`src/rtl/led_pkg.sv`:
```
// Shared types and constants for the LED running-light speed/direction control
// and the downstream shifter.
package led_pkg;

    localparam int SPEED_W = 2;
    localparam int TICK_W  = 25;
    localparam int CNT_W   = 20;

    localparam logic LED_DIR_LEFT  = 1'b0;
    localparam logic LED_DIR_RIGHT = 1'b1;

    typedef enum logic [1:0] {
        IDLE      = 2'd0,
        PRESS_FLT = 2'd1,
        DOWN      = 2'd2,
        REL_FLT   = 2'd3
    } deb_state_e;

    // Step period for a speed level; each level halves the slowest period.
    function automatic logic [TICK_W-1:0] tick_period(input logic [TICK_W-1:0] base,
                                                      input logic [SPEED_W-1:0] speed);
        return base >> speed;
    endfunction

endpackage

```
`src/rtl/key_debounce.sv`:
```
// Single active-low key: 2-flop synchroniser, press/release filter FSM and window counter.
// Exposes the DOWN state only when LED_SPEED_PAUSE_EN is defined (used for key chords).
//
//   state     | meaning
//   IDLE      | key released and stable
//   PRESS_FLT | key seen low, waiting for a full window of low
//   DOWN      | press confirmed, key held
//   REL_FLT   | key seen high, waiting for a full window of high
module key_debounce
    import led_pkg::*;
#(
    parameter logic [CNT_W-1:0] CNT_20MS = 20'd999_999
) (
    input  logic sys_clk,
    input  logic sys_rst_n,
    input  logic key_i,
    output logic flag_o
`ifdef LED_SPEED_PAUSE_EN
    ,
    output logic down_o
`endif
);

    logic             sync1_q;
    logic             key_s_q;
    deb_state_e       state_q, state_d;
    logic [CNT_W-1:0] cnt_q, cnt_d;
    logic             flag_q, flag_d;

    always_ff @(posedge sys_clk or negedge sys_rst_n) begin
        if (!sys_rst_n) begin
            sync1_q <= 1'b1;
            key_s_q <= 1'b1;
            state_q <= IDLE;
            cnt_q   <= '0;
            flag_q  <= 1'b0;
        end else begin
            sync1_q <= key_i;
            key_s_q <= sync1_q;
            state_q <= state_d;
            cnt_q   <= cnt_d;
            flag_q  <= flag_d;
        end
    end

    always_comb begin
        state_d = state_q;
        cnt_d   = cnt_q;
        flag_d  = 1'b0;
        case (state_q)
            IDLE: begin
                if (!key_s_q) begin
                    state_d = PRESS_FLT;
                    cnt_d   = '0;
                end
            end
            PRESS_FLT: begin
                if (key_s_q) begin
                    state_d = IDLE;
                    cnt_d   = '0;
                end else if (cnt_q >= CNT_20MS) begin
                    state_d = DOWN;
                    cnt_d   = '0;
                    flag_d  = 1'b1;
                end else begin
                    cnt_d = cnt_q + CNT_W'(1);
                end
            end
            DOWN: begin
                if (key_s_q) begin
                    state_d = REL_FLT;
                    cnt_d   = '0;
                end
            end
            REL_FLT: begin
                if (!key_s_q) begin
                    state_d = DOWN;
                    cnt_d   = '0;
                end else if (cnt_q >= CNT_20MS) begin
                    state_d = IDLE;
                    cnt_d   = '0;
                end else begin
                    cnt_d = cnt_q + CNT_W'(1);
                end
            end
            default: begin
                state_d = IDLE;
                cnt_d   = '0;
            end
        endcase
    end

    assign flag_o = flag_q;
`ifdef LED_SPEED_PAUSE_EN
    assign down_o = (state_q == DOWN);
`endif

endmodule

```
`src/rtl/led_speed_ctrl.sv`:
```
// Key-driven speed/direction control and step-tick generator for the 4-LED shifter.
// Optional pause (key chord) feature is compiled in with LED_SPEED_PAUSE_EN.
module led_speed_ctrl
    import led_pkg::*;
#(
    parameter logic [CNT_W-1:0]  CNT_20MS  = 20'd999_999,
    parameter logic [TICK_W-1:0] TICK_BASE = 25'd24_999_999
) (
    input  logic               sys_clk,
    input  logic               sys_rst_n,
    input  logic [1:0]         key_in,
    output logic [1:0]         key_flag,
    output logic [SPEED_W-1:0] speed_sel,
    output logic               dir_out,
    output logic               paused,
    output logic               tick_out
);

    logic [1:0]         flag;
    logic [SPEED_W-1:0] speed_q, speed_d;
    logic               dir_q, dir_d;
    logic [TICK_W-1:0]  cnt_q, cnt_d;
    logic               tick_q, tick_d;
    logic [TICK_W-1:0]  period;
    logic               pause_hold;

`ifdef LED_SPEED_PAUSE_EN
    logic [1:0] down;
    logic       paused_q, paused_d;
`endif

    for (genvar i = 0; i < 2; i++) begin : g_key
        key_debounce #(
            .CNT_20MS(CNT_20MS)
        ) u_deb (
            .sys_clk  (sys_clk),
            .sys_rst_n(sys_rst_n),
            .key_i    (key_in[i]),
            .flag_o   (flag[i])
`ifdef LED_SPEED_PAUSE_EN
            ,
            .down_o   (down[i])
`endif
        );
    end

    always_ff @(posedge sys_clk or negedge sys_rst_n) begin
        if (!sys_rst_n) begin
            speed_q <= '0;
            dir_q   <= LED_DIR_LEFT;
            cnt_q   <= '0;
            tick_q  <= 1'b0;
        end else begin
            speed_q <= speed_d;
            dir_q   <= dir_d;
            cnt_q   <= cnt_d;
            tick_q  <= tick_d;
        end
    end

`ifdef LED_SPEED_PAUSE_EN
    always_ff @(posedge sys_clk or negedge sys_rst_n) begin
        if (!sys_rst_n) paused_q <= 1'b0;
        else            paused_q <= paused_d;
    end
`endif

    always_comb begin
        speed_d = speed_q;
        dir_d   = dir_q;
`ifdef LED_SPEED_PAUSE_EN
        // A flag while the other key is held is a chord: toggle pause, drop the normal action.
        paused_d = paused_q;
        if ((flag[0] && down[1]) || (flag[1] && down[0])) paused_d = ~paused_q;
        if (flag[0] && !down[1]) speed_d = speed_q + SPEED_W'(1);
        if (flag[1] && !down[0]) dir_d = ~dir_q;
        pause_hold = paused_q | paused_d;
`else
        if (flag[0]) speed_d = speed_q + SPEED_W'(1);
        if (flag[1]) dir_d = ~dir_q;
        pause_hold = 1'b0;
`endif

        // Speed change and pause restart the period from zero so the first tick is a full period out.
        period = tick_period(TICK_BASE, speed_q);
        tick_d = 1'b0;
        if ((speed_d != speed_q) || pause_hold) begin
            cnt_d = '0;
        end else if (cnt_q >= period) begin
            cnt_d  = '0;
            tick_d = 1'b1;
        end else begin
            cnt_d = cnt_q + TICK_W'(1);
        end
    end

    assign key_flag  = flag;
    assign speed_sel = speed_q;
    assign dir_out   = dir_q;
    assign tick_out  = tick_q;
`ifdef LED_SPEED_PAUSE_EN
    assign paused    = paused_q;
`else
    assign paused    = 1'b0;
`endif

endmodule
```
`config.mk`:
```
export PLATFORM = ihp-sg13g2
export DESIGN_NAME = led_speed_ctrl
export DESIGN_NICKNAME = d
export VERILOG_FILES = /design/src/rtl/led_pkg.sv /design/src/rtl/key_debounce.sv /design/src/rtl/led_speed_ctrl.sv
export SDC_FILE = /design/constraint.sdc
export NUM_CORES = 1
export LEC_CHECK = 0
export CORE_UTILIZATION = 42
export CTS_CLUSTER_DIAMETER = 80
export DETAILED_ROUTE_END_ITERATION = 7
export DONT_BUFFER_PORTS = 1
export PLACE_DENSITY = 0.63
export REMOVE_ABC_BUFFERS = 1
export SETUP_SLACK_MARGIN = 0.02
export SLEW_MARGIN = 20
export SYNTH_ARGS = -nofsm -noshare
export SYNTH_HDL_FRONTEND = slang
export SYNTH_SLANG_ARGS = --single-unit
```
`constraint.sdc`:
```
create_clock -name sys_clk -period 1.95 [get_ports sys_clk]
set_input_delay 0.195 -clock sys_clk [delete_from_list [all_inputs] [get_ports sys_clk]]
set_output_delay 0.195 -clock sys_clk [all_outputs]
set_load 0.1 [all_outputs]
```
`ihp-sg13g2_excerpts/config.mk`:
```
# Excerpt of ihp-sg13g2/config.mk
# A value set with ?= is a default, which the design's own settings replace.
export DONT_USE_CELLS += \
sg13g2_lgcp_1 \
sg13g2_sighold \
sg13g2_slgcp_1 \
sg13g2_dfrbp_2
export CORE_MARGIN ?= 17.5
export PLACE_DENSITY ?= 0.65
export MIN_ROUTING_LAYER    ?= Metal2
export MAX_ROUTING_LAYER    ?= Metal5
```
`ihp-sg13g2_excerpts/tech.lef`:
```
# Excerpt of ihp-sg13g2/lef/sg13g2_tech.lef
LAYER Metal1
  TYPE ROUTING ;
  DIRECTION HORIZONTAL ;
  PITCH 0.42 ;
  WIDTH 0.16 ;
END Metal1
LAYER Metal2
  TYPE ROUTING ;
  DIRECTION VERTICAL ;
  PITCH 0.48 ;
  WIDTH 0.20 ;
END Metal2
LAYER Metal3
  TYPE ROUTING ;
  DIRECTION HORIZONTAL ;
  PITCH 0.42 ;
  WIDTH 0.20 ;
END Metal3
LAYER Metal4
  TYPE ROUTING ;
  DIRECTION VERTICAL ;
  PITCH 0.48 ;
  WIDTH 0.20 ;
END Metal4
LAYER Metal5
  TYPE ROUTING ;
  DIRECTION HORIZONTAL ;
  PITCH 0.42 ;
  WIDTH 0.20 ;
END Metal5
# Excerpt of ihp-sg13g2/lef/sg13g2_stdcell.lef
SITE CoreSite
  CLASS CORE ;
  SIZE 0.48 BY 3.78 ;
END CoreSite
```
`ihp-sg13g2_excerpts/setRC.tcl`:
```
# Excerpt of ihp-sg13g2/setRC.tcl
# kohm/um and pF/um, for estimates until the routed wires are extracted.
set_layer_rc -layer Metal2 -resistance 2.53519E-03 -capacitance 1.69121E-04
set_layer_rc -layer Metal3 -resistance 1.54329E-03 -capacitance 1.82832E-04
set_layer_rc -layer Metal4 -resistance 6.31424E-04 -capacitance 1.66454E-04
set_layer_rc -layer Metal5 -resistance 6.84051E-04 -capacitance 8.57431E-05
set_wire_rc -signal -resistance 2.07259E-03 -capacitance 1.73072E-04
set_wire_rc -clock -resistance 2.48603E-03 -capacitance 1.44812E-04
```
`ihp-sg13g2_excerpts/cells.lib`:
```
/* An excerpt, not the whole library; the values are those that the flow read. Cells: for some kinds
   of gate, the type with the most instances after synthesis of the first run. It also covers part
   of the worst setup path after synthesis of the first run. Some of that path's arcs have their
   delay table, with only the index points near the path's slews and loads. Of an arc's conditions,
   only those that set its delay on the path are kept. Further tables are examples, with their first
   few index points only. Other cells, attributes and tables are omitted. */
/* ihp-sg13g2/lib/sg13g2_stdcell_typ_1p20V_25C.lib */
library (sg13g2_stdcell_typ_1p20V_25C) {
  delay_model : table_lookup;
  capacitive_load_unit (1,pf);
  leakage_power_unit : "1pW";
  time_unit : "1ns";
  voltage_unit : "1V";
  nom_temperature : 25;
  nom_voltage : 1.2;
  operating_conditions (sg13g2_stdcell_typ_1p20V_25C) {
    process : 1;
    temperature : 25;
    voltage : 1.2;
  }
  lu_table_template (TIMING_DELAY_7x7ds1) {
    variable_1 : input_net_transition;
    variable_2 : total_output_net_capacitance;
  }
  power_lut_template (passive_POWER_7x1ds1) {
    variable_1 : input_transition_time;
  }
  cell (sg13g2_a221oi_1) {
    area : 14.5152;
    pin (Y) {
      direction : "output";
      function : "!((A1*A2)+(B1*B2)+C1)";
      timing () {
        related_pin : "A1";
        timing_sense : negative_unate;
        timing_type : combinational;
        when : "(A2 * B1 * !B2 * !C1)";
        cell_rise (TIMING_DELAY_7x7ds1) {
          index_1 ("0.0186, 0.0966, 0.174");
          index_2 ("0.001, 0.0234");
          values ( \
            "0.10679, 0.30735", \
            "0.135137, 0.3378", \
            "0.154811, 0.360753" \
          );
        }
      }
    }
    pin (A1) {
      direction : "input";
      capacitance : 0.00296655;
    }
    pin (A2) {
      direction : "input";
      capacitance : 0.00300247;
    }
    pin (B1) {
      direction : "input";
      capacitance : 0.00292453;
    }
    pin (B2) {
      direction : "input";
      capacitance : 0.00302059;
    }
    pin (C1) {
      direction : "input";
      capacitance : 0.0028559;
    }
  }
  cell (sg13g2_buf_4) {
    area : 14.5152;
    pin (X) {
      direction : "output";
      function : "A";
      timing () {
        related_pin : "A";
        timing_sense : positive_unate;
        timing_type : combinational;
        cell_fall (TIMING_DELAY_7x7ds1) {
          index_1 ("0.0186, 0.0966");
          index_2 ("0.001, 0.0936");
          values ( \
            "0.0624446, 0.126646", \
            "0.0998451, 0.165055" \
          );
        }
      }
    }
    pin (A) {
      direction : "input";
      capacitance : 0.00370215;
    }
  }
  cell (sg13g2_dfrbpq_1) {
    area : 48.9888;
    cell_leakage_power : 510.516;
    pin (Q) {
      direction : "output";
      function : "IQ";
      timing () {
        related_pin : "CLK";
        timing_sense : non_unate;
        timing_type : rising_edge;
        cell_rise (TIMING_DELAY_7x7ds1) {
          index_1 ("0.0186, 0.0966");
          index_2 ("0.039, 0.0648, 0.108");
          values ( \
            "0.264872, 0.336742, 0.456284", \
            "0.303134, 0.374646, 0.494267" \
          );
        }
      }
    }
    pin (CLK) {
      direction : "input";
      capacitance : 0.00276968;
      internal_power () {
        rise_power (passive_POWER_7x1ds1) {
          index_1 ("0.0186, 0.0966");
          values ( \
            "0.0110468, 0.0106605" \
          );
        }
      }
    }
    pin (D) {
      direction : "input";
      capacitance : 0.00141962;
    }
    pin (RESET_B) {
      direction : "input";
      capacitance : 0.00508666;
    }
    ff (IQ,IQN) {
      clear : "RESET_B'";
      clocked_on : "CLK";
      next_state : "D";
    }
  }
  cell (sg13g2_nand2_1) {
    area : 7.2576;
    cell_leakage_power : 81.2456;
    pin (Y) {
      direction : "output";
      function : "!(A*B)";
    }
    pin (A) {
      direction : "input";
      capacitance : 0.00288593;
    }
    pin (B) {
      direction : "input";
      capacitance : 0.00297812;
    }
  }
  cell (sg13g2_nand2b_1) {
    area : 9.072;
    pin (Y) {
      direction : "output";
      function : "!(!A_N*B)";
      timing () {
        related_pin : "B";
        timing_sense : negative_unate;
        timing_type : combinational;
        cell_fall (TIMING_DELAY_7x7ds1) {
          index_1 ("0.0186, 0.0966");
          index_2 ("0.001, 0.0234");
          values ( \
            "0.0378554, 0.132506", \
            "0.0611691, 0.167966" \
          );
        }
      }
    }
    pin (A_N) {
      direction : "input";
      capacitance : 0.00224218;
    }
    pin (B) {
      direction : "input";
      capacitance : 0.00302537;
    }
  }
  cell (sg13g2_nor2_1) {
    area : 7.2576;
    cell_leakage_power : 82.9235;
    pin (Y) {
      direction : "output";
      function : "!(A+B)";
      timing () {
        related_pin : "A";
        timing_sense : negative_unate;
        timing_type : combinational;
        cell_rise (TIMING_DELAY_7x7ds1) {
          index_1 ("0.0186, 0.0966");
          index_2 ("0.001, 0.0234");
          values ( \
            "0.0419479, 0.172917", \
            "0.0656106, 0.20404" \
          );
        }
      }
    }
    pin (A) {
      direction : "input";
      capacitance : 0.00304068;
    }
    pin (B) {
      direction : "input";
      capacitance : 0.00291906;
    }
  }
  cell (sg13g2_o21ai_1) {
    area : 9.072;
    pin (Y) {
      direction : "output";
      function : "!((A1+A2)*B1)";
      timing () {
        related_pin : "A2";
        timing_sense : negative_unate;
        timing_type : combinational;
        cell_fall (TIMING_DELAY_7x7ds1) {
          index_1 ("0.0966, 0.174");
          index_2 ("0.001, 0.0234");
          values ( \
            "0.0625656, 0.168741", \
            "0.0752713, 0.197652" \
          );
        }
      }
    }
    pin (A1) {
      direction : "input";
      capacitance : 0.00337155;
    }
    pin (A2) {
      direction : "input";
      capacitance : 0.0033406;
    }
    pin (B1) {
      direction : "input";
      capacitance : 0.00320963;
    }
  }
}
```
# ---- After elaboration in Yosys (flattened, before gate mapping)
# Index checks and enable logic that the tools add are counted.
dict set report totals {
  in_bits 4
  out_inout_bits 7
  word_cells 81
  register_bits 79
  ramBits 0
  mem_count 0
  mem_bits_ro 0
  latch_bits 0
}
dict set report op_classes {
  bitwise 1
  mul 0
  n_shift 1
  order_cmp 3
  div_mod_pow 0
  reduce_logical 6
  addsub 4
  n_eq_ne 15
  mux 37
}
# operator count
set op_table {}
lappend op_table {{2-to-1 mux 20 bit} 10}
lappend op_table {{one-hot mux 20 bit (4 select lines)} 2}
lappend op_table {{2-to-1 mux 25 bit} 2}
lappend op_table {{adder 20 x 1 -> 20 bit (second input constant)} 2}
lappend op_table {{>= comparator 20 bit (second input constant)} 2}
lappend op_table {{2-to-1 mux 2 bit} 13}
lappend op_table {{adder 25 x 1 -> 25 bit (second input constant)} 1}
lappend op_table {{>= comparator 25 bit} 1}
lappend op_table {{>> shifter 25 x 2 -> 25 bit (first input constant)} 1}
lappend op_table {{one-hot mux 2 bit (4 select lines)} 2}
lappend op_table {{== test 2 bit (second input constant)} 4}
lappend op_table {{2-to-1 mux 1 bit} 8}
lappend op_table {{AND reduction 4 bit} 2}
lappend op_table {{inequality test 3 x 1 -> 1 bit (second input constant)} 2}
lappend op_table {{inequality test 3 bit (second input constant)} 2}
lappend op_table {{== test 2 x 1 -> 1 bit (second input constant)} 2}
lappend op_table {{zero test 2 bit} 2}
lappend op_table {{inequality test 2 x 1 -> 1 bit (second input constant)} 2}
lappend op_table {{inequality test 2 bit (second input constant)} 2}
lappend op_table {{AND reduction 2 bit} 2}
lappend op_table {{adder 2 x 1 -> 2 bit (second input constant)} 1}
lappend op_table {{inequality test 2 bit} 1}
lappend op_table {{NOT 1 bit} 1}

# ---- Logic depth before layout (Yosys ltp)
# Gate-level depths: netlist of the first run.
dict set report logic_depth {
  word_depth 4
  depth_mapped 11
  ltp_nobuf 7
}

# ---- Hierarchy
# Synthesis of the first run repeated with hierarchy kept, for this count alone.
dict set report hier_totals {
  cells_unflattened 484
  area_unflattened_um2 8092.1
}
# module n_inst cells_per_inst area_per_inst_um2 seq_area_each_um2
set by_module_without_submodules {}
lappend by_module_without_submodules {key_debounce 2 142 2434.9 1224.7}
lappend by_module_without_submodules {led_speed_ctrl 1 200 3222.3 1420.7}

# ---- Worst setup path after synthesis of the first run
# OpenSTA, ideal clock, no wires.
dict set report synth_timing {
  path_type {reg2reg}
  from {reg speed_q[0] (netlist: speed_sel[0])}
  to {reg cnt_q[5]}
  required_time_ns 1.829
  path_stages_with_launch 12
  n_path_buf 4
  arrival_ns 1.609
  synth_period_minus_slack_ns 1.730
  setup_ns 0.121
  path_slack_ns 0.220
  path_cell_list {dfrbpq_1 -> buf_2 -> buf_4 -> nand2b_1 -> a21oi_1 -> o21ai_1 -> or3_1 -> a221oi_1 -> o21ai_1 -> buf_2 -> buf_4 -> nor2_1}
}
dict set report synth_between {
  elab_chain_len 4
  elab_cells_between_ends 7
  cone_classes {add/sub: 1; order compare: 1; eq/ne: 1; shift: 1; mux: 3}
}
# item line
set synth_rtl {}
lappend synth_rtl {{start, declared} led_speed_ctrl.sv:20} ;# logic [SPEED_W-1:0] speed_q, speed_d;
lappend synth_rtl {{start signal, assigned} led_speed_ctrl.sv:54} ;# speed_q <= speed_d;
lappend synth_rtl {{>> shifter 25 x 2 -> 25 bit / adder 2 x 1 -> 2 bit (equally long branches)} {led_pkg.sv:22, led_speed_ctrl.sv:79}}
lappend synth_rtl {{>= comparator 25 bit / 2-to-1 mux 2 bit (equally long branches)} {led_speed_ctrl.sv:89, led_speed_ctrl.sv:79}}
lappend synth_rtl {{2-to-1 mux 25 bit / inequality test 2 bit (equally long branches)} {led_speed_ctrl.sv:89, led_speed_ctrl.sv:87}}
lappend synth_rtl {{2-to-1 mux 25 bit *} led_speed_ctrl.sv:87} ;# if ((speed_d != speed_q) || pause_hold) begin
lappend synth_rtl {{named net cnt_d[5]} led_speed_ctrl.sv:22} ;# logic [TICK_W-1:0] cnt_q, cnt_d;
lappend synth_rtl {{end signal, assigned} led_speed_ctrl.sv:56} ;# cnt_q <= cnt_d;
lappend synth_rtl {{end, declared} led_speed_ctrl.sv:22}
# The timed path passes the listed nets; every way through them passes the cells marked *.
# A chain may end at the register's enable or synchronous reset.

# ---- Worst setup path in the final report of the first run
dict set report layout_timing {
  from {reg g_key[1].u_deb.cnt_q[1]}
  to {reg g_key[1].u_deb.cnt_q[1]}
}
dict set report layout_between {
  elab_chain_len 4
  elab_cells_between_ends 6
  cone_classes {add/sub: 1; order compare: 1; mux: 4}
}
# item line
set layout_rtl {}
lappend layout_rtl {{start, declared} key_debounce.sv:27} ;# logic [CNT_W-1:0] cnt_q, cnt_d;
lappend layout_rtl {{start signal, assigned} key_debounce.sv:41} ;# cnt_q <= cnt_d;
lappend layout_rtl {{adder 20 x 1 -> 20 bit / >= comparator 20 bit (equally long branches)} -}
lappend layout_rtl {{2-to-1 mux 20 bit *} {key_debounce.sv:61, key_debounce.sv:79}}
lappend layout_rtl {{2-to-1 mux 20 bit, on equally long branches} {key_debounce.sv:76, key_debounce.sv:58}}
lappend layout_rtl {{one-hot mux 20 bit (4 select lines) *} key_debounce.sv:50} ;# case (state_q)
# Every way passes the cells marked *; elsewhere a longest branch is shown, timed or not.

# ---- The excerpt's cells in the synthesized netlist of the first run
# lib_cell count total_area_um2
set synth_cells_by_type {}
lappend synth_cells_by_type {dfrbpq_1 79 3870.1}
lappend synth_cells_by_type {nor2_1 64 464.5}
lappend synth_cells_by_type {nand2_1 51 370.1}
lappend synth_cells_by_type {o21ai_1 50 453.6}
lappend synth_cells_by_type {a221oi_1 8 116.1}
lappend synth_cells_by_type {nand2b_1 6 54.4}
lappend synth_cells_by_type {buf_4 4 58.1}
lappend synth_cells_by_type {{other types (25)} 216 2307.8}
lappend synth_cells_by_type {{all cells} 478 7694.8}

# ---- Worst setup path after synthesis of the first run, arc by arc
# OpenSTA, ideal clock, no wires.
dict set report synth_launch {
  path_type {reg2reg}
  launch_clk_at_ns 0.0000
}
# lib_cell pins edges input_transition_ns output_load_pF cell_delay_ns
set synth_arcs {}
lappend synth_arcs {dfrbpq_1 CLK->Q rise->rise 0.0000 0.1027 0.4325}
lappend synth_arcs {buf_2 A->X rise->rise 0.4209 0.0158 0.1928}
lappend synth_arcs {buf_4 A->X rise->rise 0.0581 0.0334 0.1186}
lappend synth_arcs {nand2b_1 B->Y rise->fall 0.0511 0.0030 0.0565}
lappend synth_arcs {a21oi_1 A2->Y fall->rise 0.0358 0.0064 0.0931}
lappend synth_arcs {o21ai_1 A1->Y rise->fall 0.0877 0.0026 0.0774}
lappend synth_arcs {or3_1 A->X fall->fall 0.0427 0.0030 0.1480}
lappend synth_arcs {a221oi_1 A1->Y fall->rise 0.0346 0.0065 0.1620}
lappend synth_arcs {o21ai_1 A2->Y rise->fall 0.1506 0.0026 0.0797}
lappend synth_arcs {buf_2 A->X fall->fall 0.0428 0.0222 0.1010}
lappend synth_arcs {buf_4 A->X fall->fall 0.0469 0.0307 0.0967}
lappend synth_arcs {nor2_1 A->Y fall->rise 0.0388 0.0014 0.0505}
dict set report synth_path_end {
  arrival_ns 1.6087
  required_time_ns 1.8288
  path_slack_ns 0.2201
}

==> flow_summary_export.csv, run 1 <==
group,metric,value,unit
timing,fin_crit_sh,0.851,
synthesis,ys_warn_count,1,
floorplan,dieArea,29000,µm²
global_route,antenna_found_initial,0,
route,drc,0,
synthesis,avgSynthCellArea,16.1,µm²
critical_path,crit_path_start_kind,"flip-flop",
floorplan,core_area,17800,µm²
global_route,grt_pass1_wl,18.6,mm
route,wl_metal3,4.67,mm
final_layout,drive_above_1_share,0.0466,
floorplan,num_rows,35,
global_route,grt_overflow_total,0,
route,wl,10.8,mm
timing,setup_viol_count_final,0,
synthesis,ys_seq_elements,79,
route,drt-initial-drc-count,231,
outcome,status,"finished, violations left",
cts,clk_path_buf_depth,2,
route,wl_metal4,149,µm
synthesis,synth_top_cell_by_area,"dfrbpq_1",
timing,timing.setup.tns,0,ps
critical_path,path_max_fanout,8,
global_route,first_global_vias,3232,
floorplan,start_util,0.431,
global_route,grt_max_degree,64,
critical_path,critical_path_class,"reg -> reg",
flow_run,maxCapViolCount,0,
power_and_ir_drop,leakagePower,647,nW
synthesis,yosysSeqAreaShare,0.503,
synthesis,synth_area,7690,µm²
timing,drv_fanout,1,
power_and_ir_drop,power_density,448,nW/µm²
route,dr_total_vias,3144,
synthesis,synthCells,478,
cts,cts_tree,"built",
cts,clk_pin_slew,30,ps
timing,clock_skew,5.20,ps
place,port_buffers,0,
cts,clockRootBuffer,"buf_4",
place,dp_cells,466,
timing,fmax,603,MHz
floorplan,num_tap_cells,0,
synthesis,synth_area_leaders,"dfrbpq_1, nor2_1, o21ai_1, nand2_1, xor2_1",
outcome,failed_checks,"hold timing, fanout limit",
final_layout,final_area,8040,µm²
place,place_hpwl,7.39,mm
critical_path,critPathCaptureType,"flip-flop",
final_layout,nNetsFinal,499,
critical_path,critPathArrivalTime,1870,ps
cts,cts_made_buffers,17,
floorplan,io_pins,11,
timing,grt_setup_unrepaired,"no",
synthesis,yosys.area.top_type_share,0.503,
final_layout,final_cells,494,
cts,clock_latency,330,ps
timing,maxSlewViolCount,0,
route,drt-metal2-wl,6.01,mm
final_layout,diodes,0,
timing,finalCriticalPeriod,1660,ps
route,dr.pass1.iters,4,
final_layout,area_delta_synth_final,4.46,%
floorplan,die_w,170,µm
timing,hold_slack,-25.6,ps
global_route,grt_util_all_layers,0.0544,
critical_path,cp.required,2160,ps
route,post_drt_wl_per_cell,21.9,µm
synthesis,yosys.cell_types.count,32,
timing,hold_viol_final,26,
floorplan,die_h,170,µm
synthesis,ys.flop_type,"dfrbpq_1",
cts,htreeDepth,4,
route,drt.antenna.violating_nets,0,
power_and_ir_drop,vdd_drop_max,4330,µV
place,placed_area,7520,µm²
timing,timing.slew.headroom,0.801,
place,gp_congestion,0.448,
timing,tightest_slew,500,ps
cts,cts_num_sinks,79,
critical_path,rr_worst_depth,9,
route,viasPerCell,6.36,
min_path,hold_path_class,"in -> async",
==> logic make-up (layout without fill, tap and decap cells) <==
group,after synthesis,in the layout,share of synthesized area
compound gates,83,83,0.107
xor+xnor,45,45,0.0849
buf+inv,56,72,0.0592
flops,79,79,0.503
mux,3,3,0.00707
other cells,1,1,0.000943
simple gates,211,211,0.238
==> cell usage in the layout, fill, tap and decap left out, types with 3 or more instances in the layout <==
cell | synthesis | routed
mux2_1 | 3 | 3
and4_1 | 5 | 5
nor4_1 | 5 | 5
nand2_1 | 51 | 51
inv_1 | 24 | 25
nor2_1 | 64 | 64
dlygate4sd3_1 | 0 | 5
nand3_1 | 20 | 20
buf_2 | 8 | 4
a21oi_1 | 16 | 16
nor2b_1 | 4 | 4
a21o_1 | 6 | 6
nand2b_1 | 6 | 6
nor3_1 | 14 | 14
a221oi_1 | 8 | 8
buf_8 | 3 | 16
a22oi_1 | 3 | 3
or2_1 | 6 | 6
buf_1 | 17 | 21
o21ai_1 | 50 | 50
and2_1 | 11 | 11
nand4_1 | 9 | 9
xnor2_1 | 21 | 21
xor2_1 | 24 | 24
nand3b_1 | 5 | 5
dfrbpq_1 | 79 | 79
and3_1 | 7 | 7
==> synthesized netlist by cell type (5+ instances only) <==
library cell and number:
dfrbpq_1 79, nor2_1 64, nand2_1 51, o21ai_1 50, inv_1 24, xor2_1 24
xnor2_1 21, nand3_1 20, buf_1 17, a21oi_1 16, nor3_1 14, and2_1 11
nand4_1 9, a221oi_1 8, buf_2 8, and3_1 7, a21o_1 6, nand2b_1 6
or2_1 6, and4_1 5, nand3b_1 5, nor4_1 5
==> area by class of cell <==
type	count	area (µm²)
Timing Repair Buffer	30	270
Inverter	24	131
Tie cell	1	7.26
Clock inverter	1	5.44
Sequential cell	79	3870
Fill cell	1070	9810
Multi-Input combinational cell	342	3360
Clock buffer	17	392
==> flip-flops by register name, indices dropped and copies added (netlist names) <==
signal               cells
cnt_q                   25
dir_out                  1
g_key.u_deb.cnt_q       40
g_key.u_deb.flag_o       2
g_key.u_deb.key_s_q      2
g_key.u_deb.state_q      4
g_key.u_deb.sync1_q      2
speed_sel                2
tick_out                 1
==> path summary, 6_finish.rpt <==
| path | start | end | slack, ps |
|---|---|---|---|
| max reg2reg | g_key[1].u_deb.cnt_q[1]$_DFFE_PN0P_ | g_key[1].u_deb.cnt_q[1]$_DFFE_PN0P_ | 290 |
| min in group sys_clk | g_key[1].u_deb.sync1_q$_DFF_PN1_ | g_key[1].u_deb.key_s_q$_DFF_PN1_ | 200 |
| max in group asynchronous | sys_rst_n | cnt_q[0]$_DFF_PN0_ | 1080 |
| min | sys_rst_n | g_key[1].u_deb.cnt_q[0]$_DFFE_PN0P_ | -30 |
| max | g_key[1].u_deb.cnt_q[1]$_DFFE_PN0P_ | g_key[1].u_deb.cnt_q[1]$_DFFE_PN0P_ | 290 |
| min reg2reg | g_key[1].u_deb.sync1_q$_DFF_PN1_ | g_key[1].u_deb.key_s_q$_DFF_PN1_ | 200 |
==> through the flow <==
stage               power [mW]  setup WS [ps]   util
detailed placement        2.58            247  0.421
global placement          2.57            322  0.421
floorplan                 2.49           -172      -
global route              3.74           57.1  0.450
CTS                       3.63            237  0.448
finish                    3.60            290  0.450
==> critical path, cell delays in order (launching register included) <==
cell      delay (ps)
dfrbpq_1         220
nand4_1          250
or2_1            200
a221oi_1         130
nand2b_1         180
buf_1            180
buf_2            160
nor2_1            60
o21ai_1           90
o21ai_1           60
==> routing by layer <==
layer   global-route usage  part of all wire
Metal2               0.137              0.55
Metal3              0.0855              0.43
Metal4                   0             0.014
Metal5                   0                 0
==> power breakdown <==
part	switching, mW	internal, mW
clock	0.408	0.619
combinational	0.199	0.102
sequential	0.0311	2.24
==> repair_timing <==
action,CTS,global route
hold buffers,5,0
setup buffers,0,3
endpoints found under the setup margin,0,7
endpoints found under the hold margin,7,0
resized for setup,0,0
Power figures use the tool's default switching activity.
==> run 2: changes to the inputs <==
--- a/config.mk
+++ b/config.mk
@@ -7,2 +7,3 @@
 export LEC_CHECK = 0
+export BUFFER_PORTS_ARGS = -buffer_cell sg13g2_buf_2
 export CORE_UTILIZATION = 42
@@ -10,4 +11,3 @@
 export DETAILED_ROUTE_END_ITERATION = 7
-export DONT_BUFFER_PORTS = 1
-export PLACE_DENSITY = 0.63
+export PLACE_DENSITY = 0.64
 export REMOVE_ABC_BUFFERS = 1
--- a/constraint.sdc
+++ b/constraint.sdc
@@ -3,2 +3,2 @@
 set_output_delay 0.195 -clock sys_clk [all_outputs]
-set_load 0.1 [all_outputs]
+set_load 0.05 [all_outputs]
==> run 2 against run 1 <==
Die area stayed put. Non-clock buffer count rose by 13. Largest cell class unchanged. Critical path depth unchanged. Final area increased by 0.97%. Total power grew 0.36%. Clock power hardly changed. Clock skew is 1.2 ps lower. The flow finishes with violations (fanout limit). Sequential share of layout area is 0.46 points lower. Final cell count increased by 2.6%. Sequential cell count is the same. Setup slack gained 6.5 ps.
==> flow_summary_export.csv, run 2 (synthesis results as in run 1) <==
group,metric,value,unit
place,port_buffers,9,
critical_path,critPathMaxStageDelay,230,ps
critical_path,critPathLaunch,"g_key[1].u_deb.cnt_q[0]$_DFFE_PN0P_",
global_route,antenna_found_initial,0,
power_and_ir_drop,p_seq_frac,0.629,
route,drt-initial-drc-count,142,
critical_path,rr_worst_depth,9,
final_layout,area_delta_synth_final,5.47,%
timing,fmax,605,MHz
timing,hold_viol_final,0,
timing,finalWorstSetupSlack,297,ps
final_layout,largest_register_ffs,40,
critical_path,crit_path_cell_trace,"nand4_1, or2_1, a221oi_1, nand2b_1, buf_1, buf_1, a21oi_1, o21ai_1, o21ai_1",
timing,timing.slew.headroom,0.824,
power_and_ir_drop,power_switching,647,µW
critical_path,path_buf_inv,2,
floorplan,die_h,170,µm
final_layout,diodes,0,
power_and_ir_drop,combPwrFrac,0.088,
critical_path,cp_top_family,"simple AND/OR/NAND/NOR gates",
timing,maxSlewViolCount,0,
final_layout,final_cell_mix,"dfrbpq_1, nor2_1, nand2_1",
place,placed_area,7690,µm²
final_layout,top_register,"g_key.u_deb.cnt_q",
route,post_drt_wl_per_cell,21.4,µm
critical_path,cp.required,2160,ps
critical_path,r2r-start,"g_key[1].u_deb.cnt_q[0]$_DFFE_PN0P_",
power_and_ir_drop,clkPwrFrac,0.283,
floorplan,io_pins,11,
critical_path,critPathCaptureType,"flip-flop",
timing,timing.setup.tns,0,ps
place,dp_worst_setup_slack,307,ps
cts,clk_path_buf_depth,2,
route,dr_total_vias,3204,
final_layout,nNetsFinal,512,
final_layout,final_common_cell,"dfrbpq_1",
critical_path,regToRegSetupSlack,300,ps
route,drc,0,
timing,clock_skew,4.05,ps
global_route,grt_pass1_wl,18.8,mm
power_and_ir_drop,internal_power,2.97,mW
final_layout,drive_above_1_share,0.0572,
timing,finalCriticalPeriod,1650,ps
power_and_ir_drop,vdd_drop_max,10200,µV
timing,setup_viol_count_final,0,
cts,cts_resized,0,
floorplan,core_area,17800,µm²
flow_run,maxCapViolCount,0,
place,place_hpwl,7.99,mm
cts,clockRootBuffer,"buf_4",
critical_path,critPathArrivalTime,1860,ps
critical_path,path_max_fanout,8,
critical_path,crit_path_start_kind,"flip-flop",
route,wl,10.8,mm
power_and_ir_drop,leakagePower,643,nW
critical_path,critPathSlowestCell,"dfrbpq_1",
cts,cts_tree,"built",
global_route,grt_util_all_layers,0.0547,
critical_path,critical_path_class,"reg -> reg",
timing,tightest_slew,441,ps
power_and_ir_drop,power_density,446,nW/µm²
power_and_ir_drop,switching_share,0.179,
cts,cts_made_buffers,17,
timing,grt_setup_unrepaired,"no",
final_layout,num-fill-cells,1060,
global_route,grt_overflow_total,0,
floorplan,num_tap_cells,0,
final_layout,final_area,8120,µm²
outcome,status,"finished, violations left",
route,drt.antenna.violating_nets,0,
route,viasPerCell,6.32,
timing,fin_crit_sh,0.848,
cts,clock_latency,330,ps
floorplan,start_util,0.431,
floorplan,die_w,170,µm
cts,cts_num_sinks,79,
global_route,first_global_vias,3245,
global_route,grt_max_degree,17,
floorplan,num_rows,35,
min_path,hold_path_class,"in -> async",
timing,drv_fanout,1,
floorplan,dieArea,29000,µm²
place,gp_congestion,0.446,
cts,htreeDepth,4,
route,dr.pass1.iters,4,
outcome,failed_checks,"fanout limit",
cts,clk_pin_slew,30,ps
critical_path,r2r-end,"g_key[1].u_deb.cnt_q[7]$_DFFE_PN0P_",
final_layout,top_regs,"g_key.u_deb.cnt_q (40), cnt_q (25), g_key.u_deb.state_q (4)",
-- run 2: cell count changes in the layout (fill, tap and decap cells not counted), sizes merged --
cell,before,now
buf,42,58
dlygate4sd3,5,2
-- run 2: final cells by class --
cell class / count / area (µm²) / share of cell area
flip-flops and latches: 79 / 3870 / 0.477
multi-input cells: 342 / 3360 / 0.414
clock buffers: 17 / 392 / 0.0483
repair buffers: 43 / 348 / 0.0429
inverters: 24 / 131 / 0.0161
tie cells: 1 / 7.26 / 0.000894
clock inverters: 1 / 5.44 / 0.000671
-- run 2: routing by layer --
metal	global-route usage	wire [µm]
Metal3	0.0846	4790
Metal4	0	292
Metal2	0.140	5750
Metal5	0	0
-- run 2: what timing repair did --
action | in CTS | in global routing
setup buffers | 0 | 0
hold buffers | 2 | 0
hold endpoints to repair | 2 | 0
-- run 2: power groups by stage --
stage	registers (mW)	logic (mW)	clock network (mW)
final	2.27	0.318	1.02
after global routing	2.28	0.361	1.12
after CTS	2.27	0.319	1.05
after detailed placement	2.30	0.315	0
after global placement	2.30	0.309	0
after floorplan	2.29	0.200	0
-- run 2: worst max-delay path by stage --
stage	slack (ps)	cells past startpoint	to
4_1_cts	300	9	g_key[1].u_deb.cnt_q[7]$_DFFE_PN0P_
5_1_grt	90	9	g_key[1].u_deb.cnt_q[7]$_DFFE_PN0P_
2_1_floorplan	20	7	cnt_q[10]$_DFF_PN0_
3_5_place_dp	310	9	g_key[1].u_deb.cnt_q[7]$_DFFE_PN0P_
6_report	300	9	g_key[1].u_deb.cnt_q[7]$_DFFE_PN0P_
3_3_place_gp	330	9	g_key[1].u_deb.cnt_q[5]$_DFFE_PN0P_
-- run 2: stage by stage --
stage / std cells / hold WS, ps / utilization / total power, mW
final: 507 / 79.5 / 0.455 / 3.62
after global routing: 507 / 61.3 / 0.455 / 3.76
after CTS: 507 / 71.3 / 0.455 / 3.65
after detailed placement: 487 / 187 / 0.431 / 2.61
after global placement: 487 / 184 / 0.431 / 2.60
after floorplan: 446 / 184 / - / 2.49
==> run 3: changes to the inputs <==
Settings changed: PLACE_DENSITY 0.64 to 0.66.
Clock period 1.95 ns to 1.32 ns, I/O delays scaled along.
==> run 3 against run 2 <==
Critical endpoint is now g_key[1].u_deb.cnt_q[12]$_DFFE_PN0P_. Largest power group unchanged. Critical path depth stayed put. Clock power is 50% higher. Total power is 60% higher. Combinational power grew to 2.8 times the previous value. Final area is 14% higher. Count of clock-buffer cells in the layout stayed put. Maximum frequency is 20% higher. Clock skew is 3.1 ps higher. Sequential share of layout area is 5.8 points lower. The flow finishes with violations (fanout limit, setup timing).
==> flow_summary_export.csv, run 3 (synthesis results as in run 1) <==
group,metric,value,unit
floorplan,die_w,170,µm
power_and_ir_drop,fin_total_pwr,5.78,mW
final_layout,final_cell_mix,"buf_1, dfrbpq_1, o21ai_1",
critical_path,critical_path_class,"reg -> reg",
floorplan,num_rows,35,
flow_run,maxCapViolCount,0,
route,drt.antenna.violating_nets,0,
global_route,grt_pass1_wl,20.1,mm
cts,cts_made_buffers,17,
cts,htreeDepth,4,
floorplan,start_util,0.431,
final_layout,top_regs,"g_key.u_deb.cnt_q (40), cnt_q (25), g_key.u_deb.state_q (4)",
timing,finalWorstSetupSlack,-61.5,ps
route,dr_total_vias,3466,
critical_path,crit_path_start_kind,"flip-flop",
outcome,failed_checks,"fanout limit, setup timing",
floorplan,dieArea,29000,µm²
final_layout,top_register,"g_key.u_deb.cnt_q",
final_layout,diodes,0,
final_layout,largest_register_ffs,40,
place,gp_congestion,0.449,
route,viasPerCell,5.84,
critical_path,path_max_fanout,4,
global_route,antenna_found_initial,0,
timing,drv_fanout,1,
cts,cts_num_sinks,79,
final_layout,nNetsFinal,599,
critical_path,critPathCaptureType,"flip-flop",
cts,clock_latency,330,ps
timing,grt_setup_unrepaired,"yes",
route,drt-metal2-wl,6.98,mm
place,port_buffers,9,
timing,tightest_slew,269,ps
place,dp_worst_setup_slack,-81.7,ps
timing,fmax,724,MHz
outcome,status,"finished, violations left",
timing,finalCriticalPeriod,1380,ps
route,drt-initial-drc-count,199,
power_and_ir_drop,leakagePower,583,nW
global_route,busiest_layer,"Metal2",
route,wl_metal4,119,µm
timing,timing.slew.headroom,0.893,
timing,setup_viol_count_final,27,
route,dr.pass1.iters,4,
timing,maxSlewViolCount,0,
global_route,grt_max_degree,17,
floorplan,num_tap_cells,0,
route,wl_metal3,4.80,mm
global_route,grt_overflow_total,0,
final_layout,area.sequential,3890,µm²
place,place_hpwl,8.68,mm
power_and_ir_drop,power_density,624,nW/µm²
timing,fin_crit_sh,1.05,
floorplan,core_area,17800,µm²
route,drc,0,
cts,clk_pin_slew,40,ps
global_route,grt_util_metal3,0.0869,
cts,cts_tree,"built",
route,wl,11.9,mm
critical_path,critPathArrivalTime,1600,ps
cts,clockRootBuffer,"buf_4",
final_layout,multi_input_area,3540,µm²
global_route,grt_util_all_layers,0.0584,
power_and_ir_drop,vdd_drop_max,11500,µV
route,post_drt_wl_per_cell,20.0,µm
global_route,grt_util_metal4,0,
timing,clock_skew,7.11,ps
timing,timing.setup.tns,-779,ps
cts,clk_path_buf_depth,2,
critical_path,cp.required,1540,ps
floorplan,die_h,170,µm
final_layout,final_common_cell,"buf_1",
min_path,hold_path_class,"in -> async",
final_layout,area_delta_synth_final,20.6,%
final_layout,drive_above_1_share,0.192,
global_route,grt_use_metal2,0.154,
final_layout,num-fill-cells,1038,
global_route,first_global_vias,3591,
timing,hold_viol_final,0,
floorplan,io_pins,11,
## run 3: changes by cell type in the layout (fill, tap and decap cells not counted), sizes merged
cell,previous run,this run
buf,58,145
## run 3: final timing paths
kind,startpoint,endpoint,slack (ps),depth (start not counted)
worst min register to register,g_key[0].u_deb.sync1_q$_DFF_PN1_,g_key[0].u_deb.key_s_q$_DFF_PN1_,200,0
worst max register to register,g_key[1].u_deb.cnt_q[2]$_DFFE_PN0P_,g_key[1].u_deb.cnt_q[12]$_DFFE_PN0P_,-60,9
worst max-delay path,g_key[1].u_deb.cnt_q[2]$_DFFE_PN0P_,g_key[1].u_deb.cnt_q[12]$_DFFE_PN0P_,-60,9
max in group asynchronous,sys_rst_n,cnt_q[20]$_DFF_PN0_,810,3
worst min-delay path,sys_rst_n,g_key[1].u_deb.cnt_q[9]$_DFFE_PN0P_,140,2
min in group sys_clk,g_key[0].u_deb.sync1_q$_DFF_PN1_,g_key[0].u_deb.key_s_q$_DFF_PN1_,200,0
## run 3: report_power, final
part | switching (mW) | internal, mW
Combinational | 0.414 | 0.491
Clock | 0.612 | 0.915
Sequential | 0.0373 | 3.31
Total | 1.06 | 4.72
## run 3: final cells by class
| class | count | share of cell area |
|---|---|---|
| timing repair buffer | 130 | 0.141 |
| inverter | 24 | 0.0149 |
| sequential | 79 | 0.419 |
| tie | 1 | 0.000782 |
| clock inverter | 1 | 0.000587 |
| clock buffer | 17 | 0.0422 |
| multi-input combinational | 342 | 0.381 |
## run 3: routing by layer
metal | vias up | part of all wire
Metal1 | 1905 | -
Metal2 | 1523 | 0.59
Metal3 | 38 | 0.40
Metal4 | 0 | 0.010
Metal5 | - | 0
## run 3: stage by stage
stage          hold slack [ps]  cells   util  cell area (µm²)
6_report                   140    594  0.520             9280
5_1_grt                    131    594  0.520             9280
4_1_cts                    138    579  0.498             8880
3_5_place_dp               187    552  0.465             8290
3_3_place_gp               187    552  0.465             8290
2_1_floorplan              183    446      -             7370
## run 3: timing repair
item                                    CTS  global route
setup buffers                             7            15
hold endpoints to repair                  2             0
pin swaps                                19            31
hold buffers                              2             0
endpoints found under the setup margin   42            57
gates resized for setup                  27            49
## run 3: worst max-delay path, cell delays in order (launching register included)
cell and delay (ps):
dfrbpq_1 190, nand4_1 150, buf_2 120, nor3_2 130, and2_1 140, buf_2 100
nand4_1 170, nor2b_1 120, o21ai_1 90, o21ai_1 60
